### src/rtl/icache_pkg.sv
// Shared types and default geometry for the set-associative instruction cache.
// The default geometry below is the reference configuration; derived widths follow from it.
package icache_pkg;

    typedef enum logic {
        IDLE = 1'b0,
        FILL = 1'b1
    } state_e;

    localparam int LINE_LENGTH_DEF = 4;
    localparam int NSETS_DEF       = 4;
    localparam int WAYS_DEF        = 2;
    localparam int RV_DEF          = 16;
    localparam int PA_DEF          = 22;
    localparam int DW_DEF          = 4;

    localparam int BEATS      = LINE_LENGTH_DEF * 8 / DW_DEF;
    localparam int OFF_W      = $clog2(LINE_LENGTH_DEF);
    localparam int IDX_W      = $clog2(NSETS_DEF);
    localparam int TAG_W      = PA_DEF - OFF_W - IDX_W;
    localparam int WORD_SEL_W = OFF_W - $clog2(RV_DEF / 8);

endpackage

### src/rtl/icache_sa_if.sv
// Fetch / fill-memory bus of the instruction cache.
// The flush signal exists only when ICACHE_FLUSH_EN is defined.
interface icache_sa_if #(
    parameter int PA   = 22,
    parameter int DW   = 4,
    parameter int RV   = 16,
    parameter int LA_W = 20
);
    logic [PA-1:0]   paddr;
    logic            req;
    logic            fault;
    logic [DW-1:0]   dread;
    logic            wstrobe_d;
    logic            hit;
    logic            pull;
    logic [LA_W-1:0] tag;
    logic [RV-1:0]   rdata;
    logic            err;
`ifdef ICACHE_FLUSH_EN
    logic            flush;

    modport master (output paddr, req, fault, dread, wstrobe_d, flush,
                    input  hit, pull, tag, rdata, err);
    modport slave  (input  paddr, req, fault, dread, wstrobe_d, flush,
                    output hit, pull, tag, rdata, err);
`else
    modport master (output paddr, req, fault, dread, wstrobe_d,
                    input  hit, pull, tag, rdata, err);
    modport slave  (input  paddr, req, fault, dread, wstrobe_d,
                    output hit, pull, tag, rdata, err);
`endif
endinterface

### src/rtl/icache_way.sv
// One way of the cache: valid bits, tag array and line data array.
// Beat-granular write port, tag commit, single-line invalidate, whole-way flush,
// and a combinational lookup port.
module icache_way #(
    parameter int NSETS     = 4,
    parameter int IDX_BITS  = 2,
    parameter int TAG_BITS  = 18,
    parameter int LINE_BITS = 32,
    parameter int DW        = 4,
    parameter int BEAT_BITS = 3
) (
    input  logic                 clk,
    input  logic                 reset_n,
    input  logic                 flush_i,
    input  logic                 inval_i,
    input  logic                 wr_en_i,
    input  logic                 commit_i,
    input  logic [IDX_BITS-1:0]  wr_idx_i,
    input  logic [TAG_BITS-1:0]  wr_tag_i,
    input  logic [BEAT_BITS-1:0] wr_beat_i,
    input  logic [DW-1:0]        wr_data_i,
    input  logic [IDX_BITS-1:0]  rd_idx_i,
    input  logic [TAG_BITS-1:0]  rd_tag_i,
    output logic                 valid_o,
    output logic                 hit_o,
    output logic [LINE_BITS-1:0] line_o
);
    logic [NSETS-1:0]     valid_q;
    logic [TAG_BITS-1:0]  tag_q  [NSETS];
    logic [LINE_BITS-1:0] data_q [NSETS];

    // Valid bits: cleared by reset/flush/abort, set only when a whole line has landed.
    always_ff @(posedge clk or negedge reset_n) begin
        if (!reset_n) begin
            valid_q <= '0;
        end else if (flush_i) begin
            valid_q <= '0;
        end else if (inval_i) begin
            valid_q[wr_idx_i] <= 1'b0;
        end else if (commit_i) begin
            valid_q[wr_idx_i] <= 1'b1;
        end
    end

    // Tag and data storage written beat by beat during a fill.
    // NOTE: storage arrays have no reset; the valid bits alone decide whether contents are visible.
    always_ff @(posedge clk) begin
        if (wr_en_i) begin
            data_q[wr_idx_i][int'(wr_beat_i) * DW +: DW] <= wr_data_i;
        end
        if (commit_i) begin
            tag_q[wr_idx_i] <= wr_tag_i;
        end
    end

    assign valid_o = valid_q[rd_idx_i];
    assign hit_o   = valid_q[rd_idx_i] && (tag_q[rd_idx_i] == rd_tag_i);
    assign line_o  = data_q[rd_idx_i];

endmodule

### src/rtl/icache_sa.sv
// Set-associative instruction cache (1 or 2 ways) with LRU replacement,
// combinational hit/data lookup and a registered line-fill FSM.
// Optional feature: define ICACHE_FLUSH_EN to add the flush input.
module icache_sa
    import icache_pkg::*;
#(
    parameter int LINE_LENGTH = LINE_LENGTH_DEF,
    parameter int NSETS       = NSETS_DEF,
    parameter int WAYS        = WAYS_DEF,
    parameter int RV          = RV_DEF,
    parameter int PA          = PA_DEF,
    parameter int DW          = DW_DEF
) (
    input logic        clk,
    input logic        reset_n,
    icache_sa_if.slave bus
);
    localparam int OFF_BITS  = $clog2(LINE_LENGTH);
    localparam int IDX_BITS  = $clog2(NSETS);
    localparam int LA_BITS   = PA - OFF_BITS;
    localparam int TAG_BITS  = LA_BITS - IDX_BITS;
    localparam int LINE_BITS = LINE_LENGTH * 8;
    localparam int NBEATS    = LINE_BITS / DW;
    localparam int BEAT_BITS = (NBEATS > 1) ? $clog2(NBEATS) : 1;
    localparam int RVB_BITS  = $clog2(RV / 8);

    state_e               state_q, state_d;
    logic [LA_BITS-1:0]   tag_q;
    logic [BEAT_BITS-1:0] beat_q;
    logic                 victim_q, victim_d;
    logic                 err_q;

    logic                 flush;
    logic                 hit_int, hit_req, start_fill, beat_wr, last_beat, fault_abort;
    logic [IDX_BITS-1:0]  rd_idx, fill_idx;
    logic [TAG_BITS-1:0]  rd_tag, fill_tag;
    logic [OFF_BITS-1:0]  word_num;
    logic [WAYS-1:0]      way_hit, way_valid;
    logic [LINE_BITS-1:0] way_line [WAYS];
    logic [LINE_BITS-1:0] sel_line;

`ifdef ICACHE_FLUSH_EN
    assign flush = bus.flush;
`else
    assign flush = 1'b0;
`endif

    assign rd_idx   = bus.paddr[OFF_BITS +: IDX_BITS];
    assign rd_tag   = bus.paddr[PA-1 -: TAG_BITS];
    assign fill_idx = tag_q[IDX_BITS-1:0];
    assign fill_tag = tag_q[LA_BITS-1:IDX_BITS];
    assign word_num = bus.paddr[OFF_BITS-1:0] >> RVB_BITS;

    // FSM state register.
    always_ff @(posedge clk or negedge reset_n) begin
        if (!reset_n) begin
            state_q <= IDLE;
        end else begin
            state_q <= state_d;
        end
    end

    // FSM next state: a miss opens a fill; flush, fault or the last beat closes it.
    // NOTE: combinational blocks use blocking assignments and give every output a default first, so no latch is inferred.
    always_comb begin
        state_d = state_q;
        case (state_q)
            IDLE:    if (start_fill) state_d = FILL;
            FILL:    if (flush || fault_abort || last_beat) state_d = IDLE;
            default: state_d = IDLE;
        endcase
    end

    // FSM outputs: lookup qualification and fill-side strobes; flush outranks everything.
    always_comb begin
        hit_int     = (state_q == IDLE) && (|way_hit);
        hit_req     = 1'b0;
        start_fill  = 1'b0;
        beat_wr     = 1'b0;
        last_beat   = 1'b0;
        fault_abort = 1'b0;
        case (state_q)
            IDLE: begin
                hit_req    = bus.req && hit_int && !flush;
                start_fill = bus.req && !hit_int && !flush;
            end
            FILL: begin
                fault_abort = bus.fault && !flush;
                beat_wr     = bus.wstrobe_d && !bus.fault && !flush;
                last_beat   = beat_wr && (beat_q == BEAT_BITS'(NBEATS - 1));
            end
            default: ;
        endcase
    end

    // Fill bookkeeping: latched line address, victim way, beat counter and the error pulse.
    always_ff @(posedge clk or negedge reset_n) begin
        if (!reset_n) begin
            tag_q    <= '0;
            beat_q   <= '0;
            victim_q <= 1'b0;
            err_q    <= 1'b0;
        end else begin
            err_q <= fault_abort;
            if (start_fill) begin
                tag_q    <= bus.paddr[PA-1:OFF_BITS];
                victim_q <= victim_d;
            end
            if ((state_q == FILL) && (state_d == IDLE)) begin
                beat_q <= '0;
            end else if (beat_wr) begin
                beat_q <= beat_q + 1'b1;
            end
        end
    end

    if (WAYS == 2) begin : g_lru
        logic [NSETS-1:0] lru_q;

        // Victim: first invalid way (way 0 first), otherwise the LRU way of the set.
        always_comb begin
            if (!way_valid[0]) begin
                victim_d = 1'b0;
            end else if (!way_valid[1]) begin
                victim_d = 1'b1;
            end else begin
                victim_d = lru_q[rd_idx];
            end
        end

        // LRU bit per set points at the way to evict next.
        always_ff @(posedge clk or negedge reset_n) begin
            if (!reset_n) begin
                lru_q <= '0;
            end else if (flush) begin
                lru_q <= '0;
            end else if (hit_req) begin
                lru_q[rd_idx] <= ~way_hit[1];
            end else if (last_beat) begin
                lru_q[fill_idx] <= ~victim_q;
            end
        end
    end else begin : g_no_lru
        assign victim_d = 1'b0;
    end

    for (genvar w = 0; w < WAYS; w++) begin : g_way
        logic sel;
        assign sel = (victim_q == 1'(w));

        icache_way #(
            .NSETS     (NSETS),
            .IDX_BITS  (IDX_BITS),
            .TAG_BITS  (TAG_BITS),
            .LINE_BITS (LINE_BITS),
            .DW        (DW),
            .BEAT_BITS (BEAT_BITS)
        ) u_way (
            .clk       (clk),
            .reset_n   (reset_n),
            .flush_i   (flush),
            .inval_i   (fault_abort && sel),
            .wr_en_i   (beat_wr && sel),
            .commit_i  (last_beat && sel),
            .wr_idx_i  (fill_idx),
            .wr_tag_i  (fill_tag),
            .wr_beat_i (beat_q),
            .wr_data_i (bus.dread),
            .rd_idx_i  (rd_idx),
            .rd_tag_i  (rd_tag),
            .valid_o   (way_valid[w]),
            .hit_o     (way_hit[w]),
            .line_o    (way_line[w])
        );
    end

    // Read data: the hitting way's line, narrowed to the addressed fetch word.
    always_comb begin
        sel_line  = '0;
        for (int w = 0; w < WAYS; w++) begin
            if (way_hit[w]) sel_line = way_line[w];
        end
        bus.rdata = '0;
        if (hit_int) bus.rdata = sel_line[int'(word_num) * RV +: RV];
    end

    assign bus.hit  = hit_int;
    assign bus.pull = (state_q == FILL);
    assign bus.tag  = tag_q;
    assign bus.err  = err_q;

endmodule
### src/flat_wrapper.sv
// flat-port wrapper written by rule: the top's interface ports become plain ports
module icache_sa_flat import icache_pkg::*;
#(
    parameter int LINE_LENGTH = LINE_LENGTH_DEF,
    parameter int NSETS       = NSETS_DEF,
    parameter int WAYS        = WAYS_DEF,
    parameter int RV          = RV_DEF,
    parameter int PA          = PA_DEF,
    parameter int DW          = DW_DEF
)
  (clk, reset_n, bus_paddr, bus_req, bus_fault, bus_dread, bus_wstrobe_d, bus_hit, bus_pull, bus_tag, bus_rdata, bus_err);
  icache_sa_if #(.PA(PA), .DW(DW), .RV(RV)) bus_i ();
  input logic clk;
  input logic reset_n;
  input wire logic [$bits(bus_i.paddr)-1:0] bus_paddr;
  input wire logic [$bits(bus_i.req)-1:0] bus_req;
  input wire logic [$bits(bus_i.fault)-1:0] bus_fault;
  input wire logic [$bits(bus_i.dread)-1:0] bus_dread;
  input wire logic [$bits(bus_i.wstrobe_d)-1:0] bus_wstrobe_d;
  output wire logic [$bits(bus_i.hit)-1:0] bus_hit;
  output wire logic [$bits(bus_i.pull)-1:0] bus_pull;
  output wire logic [$bits(bus_i.tag)-1:0] bus_tag;
  output wire logic [$bits(bus_i.rdata)-1:0] bus_rdata;
  output wire logic [$bits(bus_i.err)-1:0] bus_err;
  assign bus_i.paddr = bus_paddr;
  assign bus_i.req = bus_req;
  assign bus_i.fault = bus_fault;
  assign bus_i.dread = bus_dread;
  assign bus_i.wstrobe_d = bus_wstrobe_d;
  assign bus_hit = bus_i.hit;
  assign bus_pull = bus_i.pull;
  assign bus_tag = bus_i.tag;
  assign bus_rdata = bus_i.rdata;
  assign bus_err = bus_i.err;
  icache_sa #(.LINE_LENGTH(LINE_LENGTH), .NSETS(NSETS), .WAYS(WAYS), .RV(RV), .PA(PA), .DW(DW)) u_core (.clk(clk), .reset_n(reset_n), .bus(bus_i));
endmodule
### config.mk
export PLATFORM = ihp-sg13g2
export DESIGN_NAME = icache_sa_flat
export DESIGN_NICKNAME = d
export VERILOG_FILES = /design/src/rtl/icache_pkg.sv /design/src/rtl/icache_sa_if.sv /design/src/rtl/icache_way.sv /design/src/rtl/icache_sa.sv /design/src/flat_wrapper.sv
export SDC_FILE = /design/constraint.sdc
export NUM_CORES = 1
export LEC_CHECK = 0
export CORE_MARGIN = 20
export CORE_UTILIZATION = 38
export CTS_BUF_LIST = sg13g2_buf_2 sg13g2_buf_4 sg13g2_buf_8
export CTS_CLUSTER_DIAMETER = 150
export DETAILED_ROUTE_END_ITERATION = 8
export DONT_BUFFER_PORTS = 1
export GPL_TIMING_DRIVEN = 1
export MAX_ROUTING_LAYER = Metal4
export PLACE_DENSITY = 0.51
export SYNTH_ARGS = -nofsm -noshare
export SYNTH_HDL_FRONTEND = slang
export SYNTH_SLANG_ARGS = --single-unit
### constraint.sdc
create_clock -name clk -period 1.9 [get_ports clk]
set_input_delay 0.095 -clock clk [delete_from_list [all_inputs] [get_ports clk]]
set_output_delay 0.095 -clock clk [all_outputs]
set_load 0.01 [all_outputs]
==> results.md, run 1 <==
- Synthesized area per cell: between 20 and 30 sq um
- Metal4 WL: ~1000 microns
- Final period util: 1.07
- Switch share: 0.172
- DR vias: about 12000
- FMAX: 491 MHz
- HPWL reported at the end of detailed placement: ~51000 microns
- Peak supply drop: approximately 4700 uV
- Reg2reg end: u_core.g_lru.lru_q[0]
- CTS root buf: buf_8
- Ys flop type: dfrbpq_1
- Total track usage: 0.106
- Inst Count DP: around 1800
- Pwr Total: roughly 21 mW
- Routed wl Metal3: between 30000 and 40000 microns
- CORE AREA: about 99000 sq um
- Min Hold Slack: -0.0647 ns
- Register area: around 21000 sq um
- Final WL: slightly below 80000 microns
- Final Skew: roughly 0.011 ns
- Max-fanout violation count: 1
- Number of vias per cell: approximately 6.1
- Area of the multi-input gates: roughly 15000 sq um
- Clk sinks: approximately 440
- TritonCTS clock tree: built
- Die area: 128000 sq um
- DRT Pass-1 Iters: 4
- Vias in the first global route: ~14000
- IO Port Bufs: 0
- #FFs+latches synth: 438
- Filler instances: 5685
- Die H: around 360 microns
- Worst slack, placed: -0.147 ns
- Critical-path maximum fanout: 5
- Drt wl/cell: a little under 40 microns
- Layout Utilization: 0.436
- Unrepaired setup endpoints after global routing: true
- NetSw: roughly 3.7 mW
- Reg2Reg Depth: 18
- Arrival time worst endpoint: around 1.9 ns
- Cts bufs inserted: between 60 and 70
- Failing checks: negative hold slack, max-fanout violations, negative setup slack
- Fin worst setup slack: -0.136 ns
- Register area share after synthesis: 0.561
- # IOs: 70
- Share of cells above drive strength 1: 0.0764
- WHS Path Cells: 1
- DRT iter0 DRCs: 423
- Power share of the combinational group: 0.099
- Routability congestion estimate: 0.598
- TNS Setup: -1.58 ns
- Nets: 2020
- Largest net degree at the start of global routing: 143
- Final hold vios: 54
- Final setup vio count: 17
- Final non-filler cell total: ~2000
- CP max stage delay: approximately 0.21 ns
- Hold path start: bus_dread[2]
- Status: finished with violations
- Slew margin rel.: 0.832
- Worst min-delay path class: in2reg
- Worst Tran Pin Value: between 0.4 and 0.5 ns
- Yosys Warn Count: 1
- Sequential Power Share: 0.674
- Clock Power Share: 0.228
- Metal2 Wirelength: 39200 microns
- Final design instance area without fill: about 43000 sq um
- Clock Pin Slew Worst Setup and Hold Paths: about 0.04 ns
- Area grow syn2layout: 13.2%
- Final Critical Period: just over 2 ns
- Setup slack, reg-to-reg: -0.07 ns
- Pint: 17.6 mW
- Slowest CP cell: mux4_1
- First-pass GRT wire length: around 110000 microns
- Worst path bufs/invs: 2
- Placed Area: 40600 sq um
- H-tree levels: 3
- WS Path Type: reg2out
- Initial cell density of the core: 0.385
- Worst Setup End Kind: output port
- Longest Clk Path Bufs: 3
- Start of the worst register-to-register path: u_core.g_way[1].u_way.tag_q[2][16]
- Syn Inst Count: around 1500
- CP Cell Sequence: mux2_1 -> xnor2_1 -> nand4_1 -> o21ai_1 -> and3_1 -> nand2_2 -> buf_8 -> buf_2 -> mux4_1 -> nor2b_2
- Max cap viols: 0
- Critical path's top delay family: simple AND/OR/NAND/NOR gates
- Synth Cell Area: around 38000 sq um
- Post-route ant nets: 0
- Leakage: approximately 3700 nW
- Clock Latency Late Sink: approximately 0.34 ns
- WP data required: around 1.8 ns
- Row cnt: 83
- TAP cells: 0
- Netlist cell types: 34
- Pins Over Slew Limit: 0
- Power per Cell Area: around 500 nW/um^2
- Grt total ovfl: 0
- Die X: between 300 and 400 microns
- Startpoint Class: register
- Post-route DRC: 0
- Initial antenna violation count: 2
- Hold EP: u_core.g_way[0].u_way.data_q[3][26]
[layer usage]
layer | share of wire | vias up | global-route usage
Metal5 | 0 | - | -
Metal4 | 0.013 | 0 | 0.000266
Metal3 | 0.48 | 98 | 0.134
Metal2 | 0.51 | 5653 | 0.176
Metal1 | - | 6395 | -
[kinds of logic after synthesis]
family                 synth area share
AO/OA/AOI/OAI                    0.0165
XOR/XNOR                         0.0140
buffers and inverters            0.0432
flip-flops                        0.561
multiplexers                      0.312
other                          0.000190
AND/OR/NAND/NOR                  0.0532
[Yosys cell counts, types with 5 or more instances]
cell type  number  area [sq um]
mux2_1        446          8090
dfrbpq_1      438         21500
nand2_1       104           755
mux4_1        100          3810
buf_1          91           660
o21ai_1        32           290
buf_2          29           263
nor2_1         25           181
xnor2_1        24           348
a21oi_1        20           181
nor2b_1        16           145
nand2b_1       15           136
nand3_1        14           127
or2_1          14           127
inv_1          13          70.8
xor2_1         13           189
buf_4          10           145
nor2b_2         9           114
a22oi_1         8          86.8
and2_1          8          72.6
buf_8           8           189
buf_16          7           318
nor4_1          6          65.3
a221oi_1        5          72.6
nand4_1         5          54.4
nor3_2          5          81.6
[state kept, by name, summed over array words and instances (netlist names)]
name                        cells
u_core.bus.err                  1
u_core.bus.pull                 1
u_core.g_way.u_way.tag_q      144
u_core.g_way.u_way.valid_q      8
u_core.g_lru.lru_q              4
u_core.bus.tag                 20
u_core.g_way.sel                1
u_core.g_way.u_way.data_q     256
u_core.beat_q                   3
[layout make-up]
cell class                      count  share of cell area
Clock inverter                      1            0.000168
Antenna cell                        2            0.000251
Clock buffer                       65              0.0354
Timing Repair Buffer              186              0.0480
Inverter                           14             0.00210
Multi-Input combinational cell    885               0.351
Tie cell                          400              0.0671
Sequential cell                   438               0.496
[worst register-to-register path: cells and delay by family (launching register included)]
family / cells / stage delay [ns]
AO/OA/AOI/OAI: 3 / 0.27
XOR/XNOR: 1 / 0.15
flip-flops: 1 / 0.18
multiplexers: 1 / 0.12
buffers and inverters: 10 / 0.70
AND/OR/NAND/NOR: 3 / 0.41
[how the worst max path moves through the flow]
stage                                                   from                 to  slack [ns]  cells after the start
after floorplan                                 bus_paddr[2]  u_core.bus.tag[0]        0.31                     12
after global placement                          bus_paddr[3]       bus_rdata[6]       -0.09                     10
after detailed placement                        bus_paddr[3]       bus_rdata[6]       -0.15                     10
after CTS                 u_core.g_way[1].u_way.tag_q[1][11]       bus_rdata[1]       -0.20                     11
after global routing       u_core.g_way[1].u_way.tag_q[1][0]       bus_rdata[1]       -0.32                     11
final                     u_core.g_way[1].u_way.tag_q[2][17]      bus_rdata[13]       -0.14                     10
[power by group through the flow]
stage	Sequential [mW]	Combinational (mW)	Clock, mW
5_1_grt	14.5	2.32	5.27
6_report	14.4	2.10	4.85
3_3_place_gp	14.5	1.96	0
2_1_floorplan	14.3	1.72	0
4_1_cts	14.4	2.09	4.94
3_5_place_dp	14.5	1.96	0
[cells in the final DEF, fill, tap and decap left out, drive strengths merged]
cell,n
o21ai,32
nand3b,4
nor4,6
nor2,28
a21oi,20
nor2b,25
a22oi,8
buf,223
mux4,100
or2,14
xor2,13
xnor2,24
nand2b,15
a221oi,5
dfrbpq,438
nand3,14
or4,2
nand4,5
antennanp,2
dlygate4sd3,28
mux2,447
tiehi,400
and2,8
nor3,9
inv,15
and3,2
nand2,104
[repair_timing]
action                                  4_1_cts  5_1_grt
hold buffers                                 27        1
endpoints found under the hold margin       252       13
setup buffers                                17        0
pin swaps                                    10        4
resized for setup                            23       15
endpoints found under the setup margin       17       18
(Power assumes the default switching activity.)
==> run 2, diff against run 1 <==
--- a/config.mk
+++ b/config.mk
@@ -5,6 +5,7 @@
 export SDC_FILE = /design/constraint.sdc
 export NUM_CORES = 1
 export LEC_CHECK = 0
+export CORE_ASPECT_RATIO = 1.25
 export CORE_MARGIN = 20
 export CORE_UTILIZATION = 38
 export CTS_BUF_LIST = sg13g2_buf_2 sg13g2_buf_4 sg13g2_buf_8
==> results.md, run 2 (same netlist as run 1, synthesis figures left out) <==
- Status: finished with violations
- Failing checks: negative hold slack, max-fanout violations, negative setup slack
- CORE AREA: 99600 sq um (+0.16%)
- Die area: 128000 sq um (+0.12%)
- Die H: 395 microns (+10%)
- Power per Cell Area: 491 nW/um^2 (-0.21%)
- Share of cells above drive strength 1: 0.0724 (-0.00407)
- Hold path start: bus_paddr[2]
- Grt total ovfl: 0 (unchanged)
- Hold EP: u_core.bus.tag[0]
- Power share of the combinational group: 0.097 (-0.002)
- Worst Tran Pin Value: 0.606 ns (+0.185 ns)
- TritonCTS clock tree: built
- Final period util: 1.16 (+0.0851)
- Largest register FFs: 256 (unchanged)
- Cts bufs inserted: 64 (unchanged)
- Pins Over Slew Limit: 0 (unchanged)
- Slew margin rel.: 0.758 (-0.0739)
- CTS root buf: buf_8
- Min Hold Slack: -0.0154 ns (+0.0494 ns)
- Unrepaired setup endpoints after global routing: true
- WHS Path Cells: 1 (unchanged)
- Setup slack, reg-to-reg: 0.13 ns (+0.20 ns)
- Clock Power Share: 0.228 (about the same)
- NetSw: 3.63 mW (-1.1%)
- Leakage: 3760 nW (+0.31%)
- Reg with most FFs: u_core.g_way.u_way.data_q
- DR vias: 12300 (+1.1%)
- Initial cell density of the core: 0.384 (-0.000631)
- Startpoint Class: register
- Total track usage: 0.107 (+0.00126)
- Final Critical Period: 2.20 ns (+0.162 ns)
- Initial antenna violation count: 2 (unchanged)
- Longest Clk Path Bufs: 3 (unchanged)
- Reg2Reg Depth: 11 (-7)
- Worst Setup End Kind: output port
- Register area: 21500 sq um (about the same)
- FMAX: 455 MHz (-7.4%)
- Worst slack, placed: -0.227 ns (-0.0803 ns)
- Area grow syn2layout: 13.3% (about the same)
- Critical-path maximum fanout: 5 (unchanged)
- Row cnt: 93 (+12%)
- Peak supply drop: 14100 uV (+200%)
- Clock Pin Slew Worst Setup and Hold Paths: 0.03 ns (about the same)
- Reg2reg end: u_core.bus.tag[1]
- Number of vias per cell: 6.12 (+0.27%)
- Final setup vio count: 17 (unchanged)
- IO Port Bufs: 0 (unchanged)
- Max cap viols: 0 (unchanged)
- Commonest cells after routing, fill and taps aside: mux2_1, dfrbpq_1, tiehi
- Final Skew: 0.0175 ns (+0.00693 ns)
- WP data required: 1.80 ns (about the same)
- TNS Setup: -4.46 ns (-2.88 ns)
- Most common cell after layout, fill and taps aside: mux2_1
- Final WL: 77700 microns (+0.62%)
- Arrival time worst endpoint: 2.10 ns (+0.16 ns)
- Sequential Power Share: 0.675 (about the same)
- Pint: 17.7 mW (about the same)
- HPWL reported at the end of detailed placement: 50800 microns (+0.13%)
- Final hold vios: 1 (-98%)
- Largest net degree at the start of global routing: 143 (unchanged)
- Final design instance area without fill: 43300 sq um (about the same)
- # IOs: 70 (unchanged)
- Filler instances: 5676 (-0.16%)
- Nets: 2035 (+0.74%)
- Fin worst setup slack: -0.297 ns (-0.162 ns)
- DRT iter0 DRCs: 414 (-2.1%)
- Max-fanout violation count: 3 (+2)
- Post-route ant nets: 0 (unchanged)
- Clk sinks: 438 (unchanged)
- Worst min-delay path class: in2reg
- DRT Pass-1 Iters: 5 (+1)
- Drt wl/cell: 38.7 microns (-0.18%)
- Routability congestion estimate: 0.574 (-3.9%)
- H-tree levels: 3 (unchanged)
- Placed Area: 40800 sq um (+0.29%)
- Switch share: 0.171 (-0.00159)
- Area of the multi-input gates: 15200 sq um (-0.35%)
- TAP cells: 0 (unchanged)
- Post-route DRC: 0 (unchanged)
- First-pass GRT wire length: 110000 microns (+0.18%)
- Vias in the first global route: 13500 (-1.5%)
- Start of the worst register-to-register path: u_core.g_way[1].u_way.tag_q[2][13]
- WS Path Type: reg2out
- Clock Latency Late Sink: 0.34 ns (about the same)
- Die X: 324 microns (-9.4%)
run 2: layout make-up:
| type | count | share of cell area |
|---|---|---|
| Sequential cell | 438 | 0.495 |
| Clock buffer | 65 | 0.0354 |
| Timing Repair Buffer | 201 | 0.0501 |
| Multi-Input combinational cell | 885 | 0.350 |
| Tie cell | 400 | 0.0670 |
| Antenna cell | 3 | 0.000377 |
| Inverter | 14 | 0.00184 |
| Clock inverter | 1 | 0.000168 |
run 2: worst max-delay path by stage:
stage	from	end	slack [ns]	cells after the start
floorplan	bus_paddr[2]	u_core.bus.tag[0]	0.31	12
global placement	bus_paddr[2]	bus_rdata[10]	-0.27	13
detailed placement	bus_paddr[2]	bus_rdata[8]	-0.23	13
CTS	u_core.g_way[1].u_way.tag_q[3][17]	bus_rdata[15]	-0.43	12
global route	u_core.g_way[1].u_way.tag_q[3][13]	bus_rdata[9]	-0.49	11
finish	u_core.g_way[1].u_way.tag_q[2][13]	bus_rdata[15]	-0.30	12
run 2: worst max-delay path, cell delays in order, from the launching register on:
cell and delay, ns:
dfrbpq_1 0.18, mux2_1 0.13, xnor2_1 0.25, nand4_1 0.17, o21ai_1 0.14, and3_2 0.19, nand2_2 0.07, buf_8 0.11
buf_16 0.08, mux4_1 0.19, nor2b_1 0.09, buf_2 0.10, buf_8 0.08
run 2: power groups by stage:
| stage | Sequential, mW | Combinational, mW | Clock [mW] |
|---|---|---|---|
| 6_report | 14.4 | 2.07 | 4.84 |
| 4_1_cts | 14.4 | 2.05 | 4.94 |
| 3_3_place_gp | 14.5 | 1.90 | 0 |
| 3_5_place_dp | 14.5 | 1.90 | 0 |
| 2_1_floorplan | 14.3 | 1.72 | 0 |
| 5_1_grt | 14.5 | 2.28 | 5.27 |
run 2: timing repair:
item,4_1_cts,5_1_grt
setup buffers,5,4
resized for setup,8,7
pin swaps,3,4
hold buffers,34,3
hold endpoints to repair,181,14
endpoints found under the setup margin,38,39
cloned,0,0
run 2: per-stage QoR:
step | total power [mW] | std cells | hold slack (ns) | util
after floorplan | 16.0 | 1882 | 0.192 | -
after global placement | 16.4 | 1860 | 0.197 | 0.409
after detailed placement | 16.4 | 1860 | 0.199 | 0.409
after CTS | 21.4 | 1962 | 0.00279 | 0.431
after global routing | 22.0 | 2007 | 0.00727 | 0.435
final | 21.3 | 2007 | -0.0154 | 0.435
run 2: per-layer routing:
layer	wire, microns	GRT usage
Metal2	41900	0.192
Metal3	34800	0.124
Metal4	988	0.000697
Metal5	0	-
==> run 3, diff against run 2 <==
--- a/config.mk
+++ b/config.mk
@@ -15,6 +15,7 @@
 export GPL_TIMING_DRIVEN = 1
 export MAX_ROUTING_LAYER = Metal4
 export PLACE_DENSITY = 0.51
+export SETUP_SLACK_MARGIN = 0.3
 export SYNTH_ARGS = -nofsm -noshare
 export SYNTH_HDL_FRONTEND = slang
 export SYNTH_SLANG_ARGS = --single-unit
==> results.md, run 3 (same netlist as run 1, synthesis figures left out) <==
- Unrepaired setup endpoints after global routing: true
- HPWL reported at the end of detailed placement: 50800 microns (unchanged)
- Pwr Total: 21.3 mW (+0.18%)
- Max cap viols: 0 (unchanged)
- First-pass GRT wire length: 111000 microns (+0.36%)
- Cts bufs inserted: 64 (unchanged)
- Commonest cells after routing, fill and taps aside: mux2_1, dfrbpq_1, tiehi
- Final design instance area without fill: 43800 sq um (+1.2%)
- Share of cells above drive strength 1: 0.0944 (+0.0220)
- Critical path's top delay family: simple AND/OR/NAND/NOR gates
- Status: finished with violations
- Max-fanout violation count: 3 (unchanged)
- Placed Area: 40800 sq um (unchanged)
- Worst min-delay path class: in2reg
- Row cnt: 93 (unchanged)
- Critical-path maximum fanout: 5 (unchanged)
- Worst slack, placed: -0.227 ns (unchanged)
- Pins Over Slew Limit: 0 (unchanged)
- Area of the multi-input gates: 15300 sq um (+0.83%)
- Peak supply drop: 12400 uV (-12%)
- Layout Utilization: 0.440 (+0.00510)
- Startpoint Class: register
- Final non-filler cell total: 2031 (+1.2%)
- Clock Pin Slew Worst Setup and Hold Paths: 0.03 ns (about the same)
- # IOs: 70 (unchanged)
- DRT Pass-1 Iters: 5 (unchanged)
- CP max stage delay: 0.24 ns (about the same)
- Reg with most FFs: u_core.g_way.u_way.data_q
- Routed wl Metal3: 34900 microns (+0.20%)
- Fin worst setup slack: -0.339 ns (-0.0418 ns)
- Final Skew: 0.0169 ns (-0.000575 ns)
- DRT iter0 DRCs: 415 (+0.24%)
- Arrival time worst endpoint: 2.14 ns (+0.04 ns)
- Inst Count DP: 1860 (unchanged)
- IO Port Bufs: 0 (unchanged)
- Hold path start: bus_paddr[2]
- Failing checks: negative hold slack, max-fanout violations, negative setup slack
- FMAX: 447 MHz (-1.9%)
- Total track usage: 0.107 (+0.000276)
- Grt total ovfl: 0 (unchanged)
- DR vias: 12400 (+0.82%)
- Initial cell density of the core: 0.384 (unchanged)
- CP most frequent cell: buf_2
- Filler instances: 5649 (-0.48%)
- Slew margin rel.: 0.760 (+0.00187)
- CP Cell Sequence: mux2_1 -> xnor2_1 -> nand4_1 -> o21ai_1 -> buf_2 -> and3_2 -> nand2_2 -> buf_8 -> buf_16 -> buf_2 -> mux4_1 -> nor2b_2
- Slowest CP cell: xnor2_1
- Final setup vio count: 40 (+23)
- Metal4 WL: 1020 microns (+2.7%)
- TAP cells: 0 (unchanged)
- Post-route DRC: 0 (unchanged)
- Area grow syn2layout: 14.6%
- Start of the worst register-to-register path: u_core.g_way[0].u_way.tag_q[3][7]
- CORE AREA: 99600 sq um (unchanged)
- CTS root buf: buf_8
- Register area: 21500 sq um (unchanged)
- Nets: 2055 (+0.98%)
- Final WL: 78200 microns (+0.63%)
- Number of vias per cell: 6.09 (-0.37%)
- Leakage: 3740 nW (-0.58%)
- TritonCTS clock tree: built
- Clock Latency Late Sink: 0.34 ns (about the same)
- Vias in the first global route: 13600 (+0.49%)
- Critical path launch point: u_core.g_way[1].u_way.tag_q[2][13]
- Initial antenna violation count: 2 (unchanged)
- Metal3 Resource Use GR: 0.125 (+0.000187)
- Die area: 128000 sq um (unchanged)
- Longest Clk Path Bufs: 3 (unchanged)
- Metal4 GRT Util: 0.000697 (unchanged)
- Grt peak-use layer: Metal2
- Die X: 324 microns (unchanged)
- Worst Setup End Kind: output port
- Routability congestion estimate: 0.574 (unchanged)
- Most common cell after layout, fill and taps aside: mux2_1
- Worst Tran Pin Value: 0.601 ns (-0.00470 ns)
- WP data required: 1.80 ns (about the same)
- Die H: 395 microns (unchanged)
- Metal2 Resource Use GR: 0.193 (+0.000664)
- Largest register FFs: 256 (unchanged)
- Final Critical Period: 2.24 ns (+0.0418 ns)
- H-tree levels: 3 (unchanged)
- Post-route ant nets: 0 (unchanged)
- Final period util: 1.18 (+0.0220)
- Largest net degree at the start of global routing: 143 (unchanged)
- Min Hold Slack: -0.0235 ns (-0.00815 ns)
- Metal2 Wirelength: 42300 microns (+0.94%)
- Power per Cell Area: 487 nW/um^2 (-0.99%)
- Worst path bufs/invs: 4 (unchanged)
- Final hold vios: 1 (unchanged)
- WS Path Type: reg2out
- Clk sinks: 438 (unchanged)
- Drt wl/cell: 38.5 microns (-0.56%)
==> run 3: path summary, 6_finish.rpt <==
check	cells past startpoint	slack (ns)	to
worst max-delay path	12	-0.34	bus_rdata[14]
worst min-delay path	1	-0.02	u_core.bus.tag[0]
worst max register to register	17	-0.21	u_core.bus.tag[1]
worst min register to register	2	0.29	u_core.g_way[1].u_way.data_q[3][31]
max in group asynchronous	4	0.94	u_core.beat_q[0]
min in group asynchronous	2	0.40	u_core.bus.err
==> run 3: power breakdown <==
group	internal [mW]	total, mW	switching [mW]
Combinational	1.21	2.11	0.901
Clock	2.52	4.84	2.32
Sequential	13.9	14.4	0.429
==> run 3: final cells by class <==
class	count	area share
Sequential cell	438	0.490
Multi-Input combinational cell	885	0.349
Tie cell	400	0.0662
Timing Repair Buffer	221	0.0577
Clock buffer	65	0.0350
Inverter	14	0.00182
Antenna cell	7	0.000869
Clock inverter	1	0.000166
==> run 3: repair_timing <==
item / CTS / global route
endpoints found under the setup margin: 129 / 214
cloned: 0 / 0
endpoints found under the hold margin: 181 / 14
resized for setup: 36 / 30
pin swaps: 7 / 12
setup buffers: 14 / 12
hold buffers: 34 / 3
==> run 3: stage by stage <==
stage / hold slack (ns) / setup TNS, ns
finish: -0.0235 / -9.24
CTS: 0.0170 / -10.74
global route: 0.0485 / -17.37
floorplan: 0.192 / 0
detailed placement: 0.199 / -7.17
global placement: 0.197 / -8.97
==> run 3: worst reg2reg max path: cells and delay by family (launching register included) <==
kind | cells | stage delay [ns]
buf+inv | 10 | 0.82
simple gates | 4 | 0.51
mux | 2 | 0.35
flops | 1 | 0.18
xor+xnor | 1 | 0.12
==> run 3: metal layers <==
layer | vias up | share of wire
Metal1 | 6472 | -
Metal2 | 5788 | 0.54
Metal3 | 118 | 0.45
Metal4 | 0 | 0.013
Metal5 | - | 0
